[src/rtl/sort_pkg.sv]
// Shared encodings and sizes for the sorter result-side logic.
package sort_pkg;

  localparam int SORT_LANES = 4;
  localparam int IDX_W      = 2;
  localparam int FRAME_W    = 8;

  typedef enum logic {
    ST_IDLE = 1'b0,
    ST_SEND = 1'b1
  } state_t;

endpackage

[src/rtl/sort_drain_rise_det.sv]
// 1-bit rising-edge detector; the registered copy resets low so a level
// already high when reset releases is reported as a rise.
module rise_det (
  input  logic clk,
  input  logic rst_n,
  input  logic sig,
  output logic rise
);

  logic sig_q;

  always_ff @(posedge clk or negedge rst_n) begin
    if (!rst_n) sig_q <= 1'b0;
    else        sig_q <= sig;
  end

  assign rise = sig & ~sig_q;

endmodule

[src/rtl/sort_drain.sv]
// Captures a finished sort on done rising and streams the four lanes out
// over valid/ready, flagging unsorted frames and dropped results.
//
// state   | meaning
// ST_IDLE | no frame held, waiting for a done rise
// ST_SEND | frame held, presenting data_buf[idx]
module sort_drain
  import sort_pkg::*;
#(
  parameter int N = 4
) (
  input  logic               clk,
  input  logic               rst_n,
  input  logic [N-1:0]       s0,
  input  logic [N-1:0]       s1,
  input  logic [N-1:0]       s2,
  input  logic [N-1:0]       s3,
  input  logic               done,
  output logic [N-1:0]       out_data,
  output logic               out_valid,
  input  logic               out_ready,
  output logic [IDX_W-1:0]   out_idx,
  output logic               out_last,
  output logic               busy,
  output logic               order_err,
  output logic               overrun,
  output logic [FRAME_W-1:0] frames
);

  localparam logic [IDX_W-1:0] IDX_LAST = IDX_W'(SORT_LANES - 1);

  state_t                     state, state_nx;
  logic [SORT_LANES-1:0][N-1:0] data_buf;
  logic [IDX_W-1:0]           idx;
  logic                       rise;
  logic                       hs;
  logic                       capture;
  logic                       advance;
  logic                       frame_end;
  logic                       drop;
  logic                       in_order;

  rise_det u_rise_det (
    .clk   (clk),
    .rst_n (rst_n),
    .sig   (done),
    .rise  (rise)
  );

  assign in_order = (s0 <= s1) && (s1 <= s2) && (s2 <= s3);
  assign hs       = (state == ST_SEND) && out_ready;

  always_ff @(posedge clk or negedge rst_n) begin
    if (!rst_n) state <= ST_IDLE;
    else        state <= state_nx;
  end

  always_comb begin
    state_nx  = state;
    capture   = 1'b0;
    advance   = 1'b0;
    frame_end = 1'b0;
    drop      = 1'b0;
    case (state)
      ST_IDLE: begin
        if (rise) begin
          capture  = 1'b1;
          state_nx = ST_SEND;
        end
      end
      ST_SEND: begin
        if (hs && (idx == IDX_LAST)) begin
          frame_end = 1'b1;
          // a rise on the final handshake chains straight into the next frame
          if (rise) capture  = 1'b1;
          else      state_nx = ST_IDLE;
        end else begin
          if (hs)   advance = 1'b1;
          if (rise) drop    = 1'b1;
        end
      end
      default: state_nx = ST_IDLE;
    endcase
  end

  always_ff @(posedge clk or negedge rst_n) begin
    if (!rst_n) begin
      data_buf  <= '0;
      idx       <= '0;
      order_err <= 1'b0;
      overrun   <= 1'b0;
      frames    <= '0;
    end else begin
      if (capture) begin
        data_buf  <= {s3, s2, s1, s0};
        idx       <= '0;
        order_err <= ~in_order;
      end else if (advance) begin
        idx <= idx + 1'b1;
      end
      if (frame_end) frames  <= frames + 1'b1;
      if (drop)      overrun <= 1'b1;
    end
  end

  assign out_valid = (state == ST_SEND);
  assign busy      = out_valid;
  assign out_data  = out_valid ? data_buf[idx] : '0;
  assign out_idx   = out_valid ? idx : '0;
  assign out_last  = out_valid && (idx == IDX_LAST);

endmodule
[config.mk]
export PLATFORM = asap7
export DESIGN_NAME = sort_drain
export DESIGN_NICKNAME = d
export VERILOG_FILES = /design/src/rtl/sort_pkg.sv /design/src/rtl/sort_drain_rise_det.sv /design/src/rtl/sort_drain.sv
export SDC_FILE = /design/constraint.sdc
export NUM_CORES = 1
export LEC_CHECK = 0
export ABC_AREA = 1
export ABC_CLOCK_PERIOD_IN_PS = 505
export BUFFER_PORTS_ARGS = -buffer_cell BUFx2_ASAP7_75t_R
export CAP_MARGIN = 0
export CORE_MARGIN = 2
export CORE_UTILIZATION = 55
export CORNER = WC
export DETAILED_ROUTE_END_ITERATION = 16
export PLACE_DENSITY = 0.81
export SYNTH_ARGS = -nofsm -noshare
export SYNTH_HDL_FRONTEND = slang
export SYNTH_SLANG_ARGS = --single-unit
[constraint.sdc]
# times in ps, capacitances in fF
create_clock -name clk -period 505 [get_ports clk]
set_input_delay 50.5 -clock clk [delete_from_list [all_inputs] [get_ports clk]]
set_output_delay 50.5 -clock clk [all_outputs]
set_load 1 [all_outputs]
# [Word level (Yosys, flattened, before mapping)]
# Cells that the tools add are included.
[word_totals] output_inout_bits=19 elab_cells=45 register_bits=30 input_bits=20
[classes] n_reduce_logical=6 order_cmp=4 bitwise=4 n_mux=18 eq_ne=1 addsub=2
[op_table] operator="<= comparator 4 bit" n=3
[op_table] operator="two-way mux 1 bit" n=10
[op_table] operator="adder 8 x 1 -> 8 bit (second input constant)" n=1
[op_table] operator="binary-select mux 4 bit (select 2 bit)" n=1
[op_table] operator="two-way mux 4 bit" n=2
[op_table] operator="two-way mux 2 bit" n=3
[op_table] operator="logical AND 1 bit" n=5
[op_table] operator="case mux 1 bit (2 select lines)" n=2
[op_table] operator="less-than comparator 2 x 3 -> 1 bit (second input constant)" n=1
[op_table] operator="NOT 1 bit" n=3
[op_table] operator="adder 2 x 1 -> 2 bit (second input constant)" n=1
[op_table] operator="== test 2 bit (second input constant)" n=1
[op_table] operator="nonzero test 2 bit" n=1
[op_table] operator="AND 1 bit" n=1

# [Longest topological paths before layout]
# Gate-level depths: netlist of the first run.
[logic_depth] word_depth=6 depth_mapped=8

# [Modules after synthesis]
# From an unflattened synthesis of the first run, not the netlist that was laid out.
[hier_totals] cells_unflattened=175 hier_area_um2=25.457
[modules_own_cells] module="sort_drain" instances=1 cells_per_inst=172 seq_area_each_um2=10.993 area_per_inst_um2=24.888
[modules_own_cells] module="rise_det" instances=1 cells_per_inst=3 seq_area_each_um2=0.379 area_per_inst_um2=0.569

# [Least setup slack after synthesis of the first run]
# OpenSTA, ideal clock, no wires.
[synth_path] path_type="reg-to-reg" start="register idx[0]" end="register data_buf[12] in the netlist's numbering" path_buffers=1 path_slack_ps=125.8 setup_ps=33.9 stages_incl_launch_ff=8 t_required_ps=471.1 arrival_time_ps=345.3 path_cell_list="DFFASRHQNx1 > NOR2x2 > NAND2x2 > AO21x2 > INVx5 > BUFx12f > NOR2x1 > AO21x2"
[synth_between] elab_chain_len=4
[synth_rtl] element="from (decl)" line_no="sort_drain.sv:34" source="logic [IDX_W-1:0] idx;"
[synth_rtl] element="from (signal assigned)" line_no="sort_drain.sv:99" source="idx <= idx + 1'b1;"
[synth_rtl] element="== test 2 bit" line_no="sort_drain.sv:72" source="if (hs && (idx == IDX_LAST)) begin"
[synth_rtl] element="logical AND 1 bit" line_no="sort_drain.sv:72"
[synth_rtl] element="two-way mux 1 bit" line_no="sort_drain.sv:72"
[synth_rtl] element="case mux 1 bit (2 select lines)" line_no="sort_drain.sv:64" source="case (state)"
[synth_rtl] element="to (signal assigned)" line_no="sort_drain.sv:95" source="data_buf <= {s3, s2, s1, s0};"
[synth_rtl] element="to (decl)" line_no="sort_drain.sv:33" source="logic [SORT_LANES-1:0][N-1:0] data_buf;"
# No other way between the ends.
# A chain may end at the register's enable or synchronous reset.

# [Worst setup path after layout of the first run]
[layout_path] start="register idx[0]" end="output out_data[2]"
[layout_between] elab_chain_len=3
[layout_rtl] element="binary-select mux 4 bit (select 2 bit)" line_no="sort_drain.sv:108" source="assign out_data = out_valid ? data_buf[idx] : '0;"
[layout_rtl] element="two-way mux 4 bit (implied by the code)" line_no="sort_drain.sv:108"
[layout_rtl] element="two-way mux 4 bit" line_no="sort_drain.sv:108"
[layout_rtl] element="to (decl)" line_no="sort_drain.sv:19" source="output logic [N-1:0] out_data,"
# No other way between the ends. The select of a mux whose other input is x is not followed.

==> impl_summary.md, run 1 <==
Synthesis
The primary flip-flop cell chosen by synthesis mapping is DFFASRHQNx1_ASAP7_75t_R. The synthesized netlist occupies a cell area of about 25 sq um. The proportion of synthesized chip area in sequential cells is 0.460. The most frequently used cell type in the post-synthesis netlist is DFFASRHQNx1_ASAP7_75t_R.

The count of synthesis-stage warnings from yosys is 1. The average cell area after synthesis is 0.146 sq um. Counting instances in the post-synthesis netlist gives the leading cell types as DFFASRHQNx1_ASAP7_75t_R, INVx1_ASAP7_75t_R, NOR2x1_ASAP7_75t_R. Summed over all instances, the cell type with the most area after synthesis is DFFASRHQNx1_ASAP7_75t_R. Synthesis inferred 30 register bits.

By area the synthesized netlist is led by DFFASRHQNx1_ASAP7_75t_R, NOR2x1_ASAP7_75t_R, AO21x2_ASAP7_75t_R, AO21x1_ASAP7_75t_R, INVx1_ASAP7_75t_R. The synthesized netlist contains 31 unique library cells. Of the post-synthesis cell area, the dominant cell type holds 0.460. Counting every instance in the synthesized netlist gives 169.

The proportion of register bits with asynchronous set or reset after synthesis is 1.00.

Worst setup path
The worst path required time is 455 ps. The launching element type of the critical path is a register. Data on the critical path arrives at its endpoint at 419 ps. The critical path buffer and inverter count is 2. The kind of critical path is register to primary output. The largest fanout on the critical path is 9. The cell type group with the largest total delay on the critical path is flip-flops. The largest individual stage delay along the critical path comes from the cell DFFASRHQNx1_ASAP7_75t_R.

The register-to-register setup slack is between 80 and 90 ps. The worst register-to-register path begins at idx[0]. The worst setup path is captured at a primary output. The endpoint identified for the worst register-to-register timing path is data_buf[9].

The largest single stage delay on the critical path is 136 ps. The signal on the critical path passes through INVx1 > OR3x1 > OA21x2 > AOI21x1 > BUFx2. The number of cell instances on the worst register-to-register path is 6.

Clock tree
The clock reaches the later pin of the worst-skew pair after 72 ps. The clock drives 30 sinks. In this run, post-CTS repair resized a total of 0 instances. The number of levels the H-tree was split into is 2. The TritonCTS clock tree is built. The clock tree root buffer cell is BUFx2_ASAP7_75t_R. Clock tree synthesis inserted a total of 5 buffers. The clock input transition at the sequential cells of the worst setup and hold paths is 40 ps. The clock tree buffer depth is 2. The number of hold buffers added after CTS was 1. Buffers added to address setup during post-CTS repair amount to 0.

Timing
The clock period could shrink to ~470 ps. At the pin with the least slew margin, the transition time is 205 ps. The final period utilization is 0.929. In the final timing run, aggregate negative setup slack is 0 ps. The number of max-slew violations in the final report is 0. The maximum clock rate is 2.13 GHz. Setup repair after global routing left no endpoint under its margin.

Between clock sinks in the finished design, the worst skew comes to 6.55 ps. The worst slew margin relative to its limit is 0.359. Setup violations remaining at the end of the flow were counted as 0.

The final-report hold violation count is 0.

Run
The number of max-cap violations is 0.

Detailed routing
The DRC violations left is 0. The count of nets left with antenna violations once routing finished came out at 0. The detailed-route wire length is 454 um. The detailed-route via count is roughly 1600. After detailed routing, the average wire length per cell comes to 1.58 um. Dividing the detail-routed via count by the number of cells gives about 5.7. The first-iteration detailed-routing DRC count is 32. The first detailed-routing pass took 3 iterations.

Pwr
The analysis attributes to cell leakage a power of 259 nW. Across the VDD grid, the largest voltage drop is between 1.5 and 2 mV. In this run the power density over the cells is between 8000 and 9000 mW/mm^2.

Cells and area
After filler insertion, the fill cell instance count of the layout stands at 262. The proportion of layout cells with a drive suffix above 1 is 0.364. The number of nets at the end of the flow is 259. Measured on the finished design, the core utilization comes to 0.694.

The number of antenna diodes in the final layout is 0. Compared with the post-synthesis result, the final layout area differs by 20.8%.

Global route
The wire length of the first global-routing pass is 727 um. For this run the aggregate overflow at the end of global routing stands at 0. The via count of the first global-routing pass is 1504. The overall track demand over capacity in global routing is 0.0503.

Entering global routing, the biggest net connects 33 pins.

Floorplan
The placement row count is 24. The core footprint is ~43 sq um. The effective utilization at floorplan is 0.575. The die boundary height is between 10 and 15 um.

The die footprint is 115 sq um. From left edge to right edge, the die measures 10.7 um. For this design the top-level I/O count stands at 39.

Worst hold path
The tightest min-delay check is of the input pin to async pin type.

Placed design
The total half-perimeter wirelength after legalization and detailed placement is 372 um. The total of buffers placed on input and output ports is 38. The final weighted congestion in routability-driven placement is 0.531.

Run status
The run finished with clean final reports.
state kept, by name, summed over array words and instances (netlist names):
name / flops
u_rise_det.sig_q: 1
data_buf: 16
idx: 2
overrun: 1
frames: 8
busy: 1
order_err: 1
cells in the final DEF (no fill, tap or decap):
master                   instances
OA21x2_ASAP7_75t_R               6
INVx5_ASAP7_75t_R                1
NAND2x1_ASAP7_75t_R              5
OR3x1_ASAP7_75t_R                4
NOR2x2_ASAP7_75t_R               2
TIEHIx1_ASAP7_75t_R             30
INVx1_ASAP7_75t_R               25
BUFx2_ASAP7_75t_R               48
AND3x1_ASAP7_75t_R               1
OAI22x1_ASAP7_75t_R              1
OA211x2_ASAP7_75t_R              1
OR2x2_ASAP7_75t_R                2
XOR2x2_ASAP7_75t_R               6
AOI211x1_ASAP7_75t_R             1
NAND3x1_ASAP7_75t_R              2
OAI21x1_ASAP7_75t_R              1
AOI21x1_ASAP7_75t_R              8
AO21x2_ASAP7_75t_R              15
NOR2x1_ASAP7_75t_R              24
NAND2x2_ASAP7_75t_R              1
OA22x2_ASAP7_75t_R               1
AND2x2_ASAP7_75t_R               4
DFFASRHQNx1_ASAP7_75t_R         30
AO22x1_ASAP7_75t_R               4
NOR3x1_ASAP7_75t_R               1
AOI22x1_ASAP7_75t_R              2
AO21x1_ASAP7_75t_R              13
metrics by stage:
step	total power, mW	std cells	setup slack, ps	hold slack [ps]	instance area, sq um
after floorplan	0.217	198	126	22.3	26.0
after global placement	0.242	278	102	60.3	29.2
after detailed placement	0.244	278	95.7	60.5	29.2
after CTS	0.271	286	37.4	0.967	29.8
after global routing	0.280	287	16.6	3.49	29.9
final	0.269	287	36.0	7.29	29.9
how the worst max path moves through the flow:
stage           start      endpoint  slack (ps)  depth (start not counted)
2_1_floorplan  idx[0]  data_buf[12]         126                          7
3_3_place_gp   idx[1]  data_buf[15]         102                          6
3_5_place_dp   idx[1]  data_buf[14]          96                          6
4_1_cts        idx[0]   out_data[2]          37                          5
5_1_grt        idx[0]   out_data[2]          17                          5
6_report       idx[0]   out_data[2]          36                          5
power by group:
part,total [mW],leakage [nW],internal (mW),switching [mW]
clock,0.0272,6.60,0.0109,0.0163
sequential,0.110,74.8,0.0887,0.0216
combinational,0.131,178,0.0712,0.0596
total,0.269,259,0.171,0.0976
area by class of cell:
cell class	count	area (sq um)	share of cell area
sequential	30	11.4	0.380
multi-input combinational	105	11.1	0.372
timing repair buffer	41	2.99	0.100
tap	48	1.40	0.0468
tie	30	1.31	0.0439
inverter	26	1.20	0.0400
clock buffer	7	0.510	0.0171
cell families (layout without fill, tap and decap cells):
family,Yosys count,in the layout,synth area share
compound gates,53,53,0.232
simple gates,46,46,0.179
buf+inv,33,74,0.0896
flops,30,30,0.460
xor+xnor,6,6,0.0389
other cells,1,30,0.00177
layer usage:
layer / routed length (um) / vias to the layer above / track usage
M6: 0 / 0 / 0
M7: 0 / - / 0
M2: 184 / 873 / 0.115
M1: - / 652 / -
M3: 210 / 98 / 0.0900
M4: 44 / 22 / 0.0226
M5: 15 / 0 / 0.0195
(Power assumes the default switching activity.)
==> run 2, diff against run 1 <==
--- a/config.mk
+++ b/config.mk
@@ -14,6 +14,7 @@
 export CORNER = WC
 export DETAILED_ROUTE_END_ITERATION = 16
 export PLACE_DENSITY = 0.81
+export RECOVER_POWER = 100
 export SYNTH_ARGS = -nofsm -noshare
 export SYNTH_HDL_FRONTEND = slang
 export SYNTH_SLANG_ARGS = --single-unit
==> constraint.sdc (replaced) <==
# times in ps, capacitances in fF
create_clock -name clk -period 505 [get_ports clk]
set_input_delay 50.5 -clock clk [delete_from_list [all_inputs] [get_ports clk]]
set_output_delay 50.5 -clock clk [all_outputs]
set_load 2 [all_outputs]
==> impl_summary.md, run 2 (synthesis gave the netlist of run 1 again) <==
Run status
The run finished with clean final reports.

Clock tree
The number of levels the H-tree was split into is 2 (unchanged). The number of sinks handled by clock tree synthesis is 30 (unchanged). The clock buffer count from CTS was 5 (unchanged). The latest clock arrival within the worst-skew pair is 72 ps (about the same).

The buffers inserted during post-CTS setup optimization was 0 (unchanged). The clock tree buffer depth was 2 (unchanged). The clock tree root buffer cell is BUFx2_ASAP7_75t_R. TritonCTS built the clock tree. The clock input transition at the sequential cells of the worst setup and hold paths is 41 ps (about the same).

Floorplan
The die footprint is 115 sq um (unchanged). The count of boundary I/O pins is 39 (unchanged). The die boundary height is 10.7 um (unchanged). The chip width is 10.7 um (unchanged). The core footprint was 43.0 sq um (unchanged). The placement row count was 24 (unchanged). The effective utilization at floorplan is 0.575 (unchanged).

Cells and area
The antenna diode count is 0 (unchanged). In the final layout, the registers with the most flip-flops are data_buf x16, frames x8, idx x2. From synthesis to final layout, the design area changed by 20.5%.

The area of the multi-input gates is 11.0 sq um (-0.66%). The proportion of layout cells with a drive suffix above 1 is 0.356 (-0.00837). The sequential cell area in the final layout was 11.4 sq um (unchanged). Leaving out fill and tap cells, the most frequent cells in the layout are BUFx2_ASAP7_75t_R, DFFASRHQNx1_ASAP7_75t_R, TIEHIx1_ASAP7_75t_R. The number of non-filler instances in the completed layout came to 287 (unchanged). The most frequent standard cell in the layout excluding fill and tap cells is BUFx2_ASAP7_75t_R. The number of nets at the end of the flow was 259 (unchanged). The top register by number of flip-flops is data_buf.

The number of flip-flops in the largest register is 16 (unchanged). The final-layout fill cell count is 263 (+0.38%).

Detailed routing
The detailed-route via count is 1640 (-0.30%). The count of antenna-violating nets left after detailed routing came to 0 (unchanged). The post-detailed-route via-to-cell ratio came to 5.71 (-0.30%). The first-iteration detailed-routing DRC count is 33 (+3.1%). The routed wire length per instance is 1.59 um (+0.22%). The DRC violations left is 0 (unchanged).

The number of detailed-routing iterations run before antenna repair is 3 (unchanged). The detailed-route wire length is 455 um (+0.22%).

Placed design
The number of placed cells counting well taps is 278 (unchanged). The total half-perimeter wirelength after legalization and detailed placement was 372 um (unchanged). The total of buffers placed on input and output ports is 38 (unchanged).

The final weighted congestion in routability-driven placement is 0.531 (unchanged).

Pwr
The power density over cell area is 9220 mW/mm^2 (+2.7%). The switching power as a share of total power was 0.378 (+0.0152). The cell-internal power was 0.171 mW (about the same). The power after layout is 0.275 mW (+2.4%).

The clock share of power is 0.099 (-0.002). The largest voltage drop on the vdd net was 1.89 mV (+0.86%). The switching power is 0.104 mW (+6.7%).

The combinational fraction of design power came to 0.500 (+0.012). The power share of the sequential group is 0.401 (-0.010). The leakage power summed over all cells is 258 nW (-0.35%).

Global route
The wire length of the first global-routing pass was 727 um (unchanged). The overall track demand over capacity in global routing is 0.0503 (unchanged). The total congestion overflow after global routing came to 0 (unchanged). The largest net degree at the start of global routing is 33 (unchanged).

The via count of the first global-routing pass is 1504 (unchanged).

Worst setup path
In this design, the largest share of critical-path delay is due to flip-flops. The worst setup path is launched from a register. The largest fanout on the critical path was 9 (unchanged). The critical path buffer and inverter count is 2 (unchanged). Walking the worst path, the cells encountered are INVx1 > OR3x1 > OA21x2 > AOI21x1 > BUFx2. The arrival time at the worst endpoint was 421 ps (+3 ps). The slowest cell on the critical path is DFFASRHQNx1_ASAP7_75t_R. The kind of critical path is register to primary output.

The highest cell delay on the worst timing path is 135 ps (about the same). The endpoint type of the worst setup path is a primary output. The worst path required time was 455 ps (about the same).

Timing
The final period utilization is 0.934 (+0.00558). The number of max-slew violations in the final report is 0 (unchanged). The transition time of the tightest slew-check pin is 205 ps (-0.187 ps). The worst slew margin relative to its limit is 0.360 (+0.000584). The tightest hold margin is 7.53 ps (+0.242 ps). The number of endpoints failing setup at the final stage was 0 (unchanged). The worst clock skew is 6.60 ps (+0.0473 ps). Setup repair after global routing left no endpoint under its margin. The final-report hold violation count is 0 (unchanged).

The final total negative setup slack is 0 ps (unchanged). The maximum clock rate is 2.12 GHz (-0.60%). The minimum period implied by the final worst setup slack was 472 ps (+2.82 ps).

Run
The number of max-cap violations is 0 (unchanged).

Worst hold path
The class of the most critical hold timing path is input pin to async pin.
-- run 2: power groups by stage --
stage	clock network, mW	registers (mW)	logic (mW)
floorplan	0	0.106	0.119
global placement	0	0.112	0.138
detailed placement	0	0.112	0.140
CTS	0.0279	0.110	0.140
global route	0.0294	0.112	0.145
finish	0.0272	0.110	0.138
-- run 2: timing repair --
action / in CTS / in global routing
hold endpoints to repair: 1 / 1
hold buffers: 1 / 1
gates resized for setup: 0 / 0
-- run 2: stage by stage --
stage	util	cell area, sq um	setup slack (ps)
2_1_floorplan	-	26.0	126
3_3_place_gp	0.679	29.2	102
3_5_place_dp	0.679	29.2	95.7
4_1_cts	0.693	29.8	33.7
5_1_grt	0.693	29.8	12.9
6_report	0.693	29.8	33.2
-- run 2: cell type report --
class / count / area share
Timing Repair Buffer: 41 / 0.100
Multi-Input combinational cell: 105 / 0.370
Clock buffer: 7 / 0.0171
Tie cell: 30 / 0.0440
Inverter: 26 / 0.0401
Sequential cell: 30 / 0.381
Tap cell: 48 / 0.0469
-- run 2: final timing paths --
check / startpoint / to / slack, ps / cells after the start
min in group clk: s1[1] / data_buf[5] / 10 / 2
setup / recovery: idx[0] / out_data[2] / 33 / 5
setup reg to reg: idx[0] / data_buf[9] / 39 / 6
hold reg to reg: frames[3] / frames[3] / 84 / 1
hold / removal: rst_n / frames[5] / 8 / 1
max in group asynchronous: rst_n / data_buf[2] / 445 / 1
-- run 2: metal layers --
layer | wire (um) | vias up | track usage | part of all wire
M7 | 0 | - | 0 | 0
M6 | 0 | 0 | 0 | 0
M5 | 15 | 0 | 0.0195 | 0.033
M4 | 43 | 22 | 0.0226 | 0.095
M3 | 211 | 98 | 0.0900 | 0.46
M2 | 185 | 868 | 0.115 | 0.41
M1 | - | 652 | - | -
==> run 3, diff against run 2 <==
--- a/config.mk
+++ b/config.mk
@@ -15,6 +15,7 @@
 export DETAILED_ROUTE_END_ITERATION = 16
 export PLACE_DENSITY = 0.81
 export RECOVER_POWER = 100
+export REMOVE_ABC_BUFFERS = 1
 export SYNTH_ARGS = -nofsm -noshare
 export SYNTH_HDL_FRONTEND = slang
 export SYNTH_SLANG_ARGS = --single-unit
==> impl_summary.md, run 3 (synthesis gave the netlist of run 1 again) <==
Clock tree
The clock buffer count from CTS is 5 (unchanged). The TritonCTS clock tree is built. The latest clock arrival within the worst-skew pair is 72 ps (about the same). The buffers inserted during post-CTS setup optimization is 0 (unchanged). The clock tree buffer depth is 2 (unchanged).

Clock tree synthesis selected as its root buffer the cell BUFx2_ASAP7_75t_R. The clock input transition at the sequential cells of the worst setup and hold paths is 40 ps (about the same). The number of instances resized during post-cts repair is 0 (unchanged).

The number of sinks handled by clock tree synthesis was 30 (unchanged). The number of levels the H-tree was split into is 2 (unchanged).

Detailed routing
The number of detailed-routing iterations run before antenna repair was 3 (unchanged). The detailed-route wire length is 456 um (+0.22%). The post-detailed-route via-to-cell ratio is 5.72 (about the same). The count of antenna-violating nets left after detailed routing is 0 (unchanged). The first-iteration detailed-routing DRC count is 42 (+27%). The detailed-route via count was 1635 (-0.30%). The DRC violations left is 0 (unchanged). The routed wire length per instance came to 1.59 um (+0.57%).

Timing
The transition time of the tightest slew-check pin is 201 ps (-4.22 ps). The worst clock skew is 5.86 ps (-0.742 ps). The maximum clock rate is 2.12 GHz (about the same). Setup repair after global routing left no endpoint under its margin. The final-report hold violation count is 0 (unchanged). The worst slew margin relative to its limit is 0.373 (+0.0132). The number of max-slew violations in the final report came to 0 (unchanged). The number of endpoints failing setup at the final stage is 0 (unchanged). The minimum period implied by the final worst setup slack is 472 ps (-0.0558 ps). The final period utilization is 0.934 (about the same). The tightest hold margin is 7.95 ps (+0.412 ps). The final total negative setup slack was 0 ps (unchanged).

Worst setup path
The startpoint identified for the worst register-to-register timing path is idx[1]. The launching element type of the critical path is a register. The largest fanout on the critical path was 32 (+23). The number of cell instances on the worst register-to-register path is 6 (unchanged). The register-to-register setup slack is 33 ps (-6 ps). The endpoint of the lowest-slack register-to-register path is data_buf[2]. The endpoint type of the worst setup path is a register. The critical path ends at data_buf[2].

The worst path required time was 549 ps (+95 ps). The arrival time at the worst endpoint is 516 ps (+95 ps). The highest cell delay on the worst timing path is 142 ps (+7 ps). The slowest cell on the critical path is DFFASRHQNx1_ASAP7_75t_R.

The critical path is of the register to register type. The critical path goes through NOR2x2 > NAND2x1 > AO21x1 > INVx3 > NOR2x1 > AO21x2. In this run the worst setup path begins at idx[1].

Global route
The overall track demand over capacity in global routing is 0.0496 (-0.000737). The largest net degree at the start of global routing came to 33 (unchanged). The via count of the first global-routing pass came to 1524 (+1.3%). The total congestion overflow after global routing is 0 (unchanged).

The wire length of the first global-routing pass was 727 um (unchanged).

Cells and area
The most frequent standard cell in the layout excluding fill and tap cells is BUFx2_ASAP7_75t_R. The number of flip-flops in the largest register is 16 (unchanged). The antenna diode count is 0 (unchanged). The proportion of layout cells with a drive suffix above 1 is 0.353 (-0.00271). The final instance area is 29.8 sq um (unchanged). The final-layout fill cell count is 252 (-4.2%). The sequential cell area in the final layout came to 11.4 sq um (unchanged). The number of non-filler instances in the completed layout is 286 (-0.35%).

The number of nets at the end of the flow is 259 (unchanged). The area growth from synthesis to layout came to 20.5% (unchanged). In the layout the commonest cells are BUFx2_ASAP7_75t_R, DFFASRHQNx1_ASAP7_75t_R, TIEHIx1_ASAP7_75t_R.

The register with the most flip-flops in the final layout is data_buf. The area of the multi-input gates is 11.0 sq um (unchanged). The largest registers in the layout are data_buf x16, frames x8, idx x2.

Pwr
The switching power is 0.104 mW (-0.27%). The leakage power summed over all cells is 258 nW (about the same). The largest voltage drop on the vdd net is 2.03 mV (+7.2%). The power density over cell area was 9290 mW/mm^2 (+0.68%).

The switching power as a share of total power is 0.375 (-0.00357). The power share of the sequential group came to 0.397 (-0.004). The power after layout came to 0.277 mW (+0.68%). The cell-internal power is 0.173 mW (+1.3%). The clock share of power is 0.107 (+0.008). The combinational fraction of design power is 0.496 (-0.004).

Floorplan
The placement row count came to 24 (unchanged). The die boundary height is 10.7 um (unchanged). The core footprint came to 43.0 sq um (unchanged). The count of boundary I/O pins is 39 (unchanged). The effective utilization at floorplan was 0.575 (unchanged). The die footprint came to 115 sq um (unchanged).

The chip width came to 10.7 um (unchanged).

Run status
The run finished with clean final reports.

Placed design
The total half-perimeter wirelength after legalization and detailed placement is 373 um (+0.27%). The total of buffers placed on input and output ports is 38 (unchanged). The total placed instance area is 29.2 sq um (unchanged).

The final weighted congestion in routability-driven placement is 0.549 (+3.3%). The number of placed cells counting well taps was 278 (unchanged).

Run
The number of max-cap violations is 0 (unchanged).

Worst hold path
The class of the most critical hold timing path is input pin to register.
[run 3: power groups by stage]
| stage | clock network [mW] | registers, mW | logic [mW] |
|---|---|---|---|
| final | 0.0295 | 0.110 | 0.137 |
| after global routing | 0.0320 | 0.112 | 0.145 |
| after CTS | 0.0301 | 0.110 | 0.140 |
| after detailed placement | 0 | 0.111 | 0.140 |
| after global placement | 0 | 0.112 | 0.138 |
| after floorplan | 0 | 0.110 | 0.104 |
[run 3: layout make-up]
class,count,area share
Tie cell,30,0.0440
Clock buffer,6,0.0181
Multi-Input combinational cell,105,0.370
Inverter,26,0.0391
Sequential cell,30,0.381
Timing Repair Buffer,41,0.100
Tap cell,48,0.0469
[run 3: critical path, delay by kind of cell (launching register included)]
family / cells / cell delay (ps)
buf+inv: 1 / 74
flops: 1 / 142
simple gates: 3 / 127
compound gates: 2 / 98
[run 3: what timing repair did]
action / in CTS / in global routing
hold endpoints to repair: 1 / 1
hold buffers: 1 / 1
endpoints found under the setup margin: 0 / 0
[run 3: per-layer routing]
metal / GRT usage / up-vias / wire, um
M7: 0 / - / 0
M6: 0 / 0 / 0
M5: 0.0170 / 0 / 21
M4: 0.0251 / 21 / 42
M3: 0.0925 / 92 / 207
M2: 0.108 / 871 / 183
M1: - / 651 / -
[run 3: how the worst min path moves through the flow]
stage	slack, ps	depth (start not counted)	end	start
floorplan	22	0	busy	rst_n
global placement	60	1	u_rise_det.sig_q	done
detailed placement	60	1	u_rise_det.sig_q	done
CTS	1	2	u_rise_det.sig_q	done
global route	0.8	2	data_buf[4]	s1[0]
finish	8	2	data_buf[5]	s1[1]
[run 3: through the flow]
step | util | setup slack (ps)
after detailed placement | 0.679 | 97.6
after floorplan | - | 95.7
after global routing | 0.693 | 13.8
after global placement | 0.679 | 106
final | 0.693 | 33.2
after CTS | 0.693 | 35.0
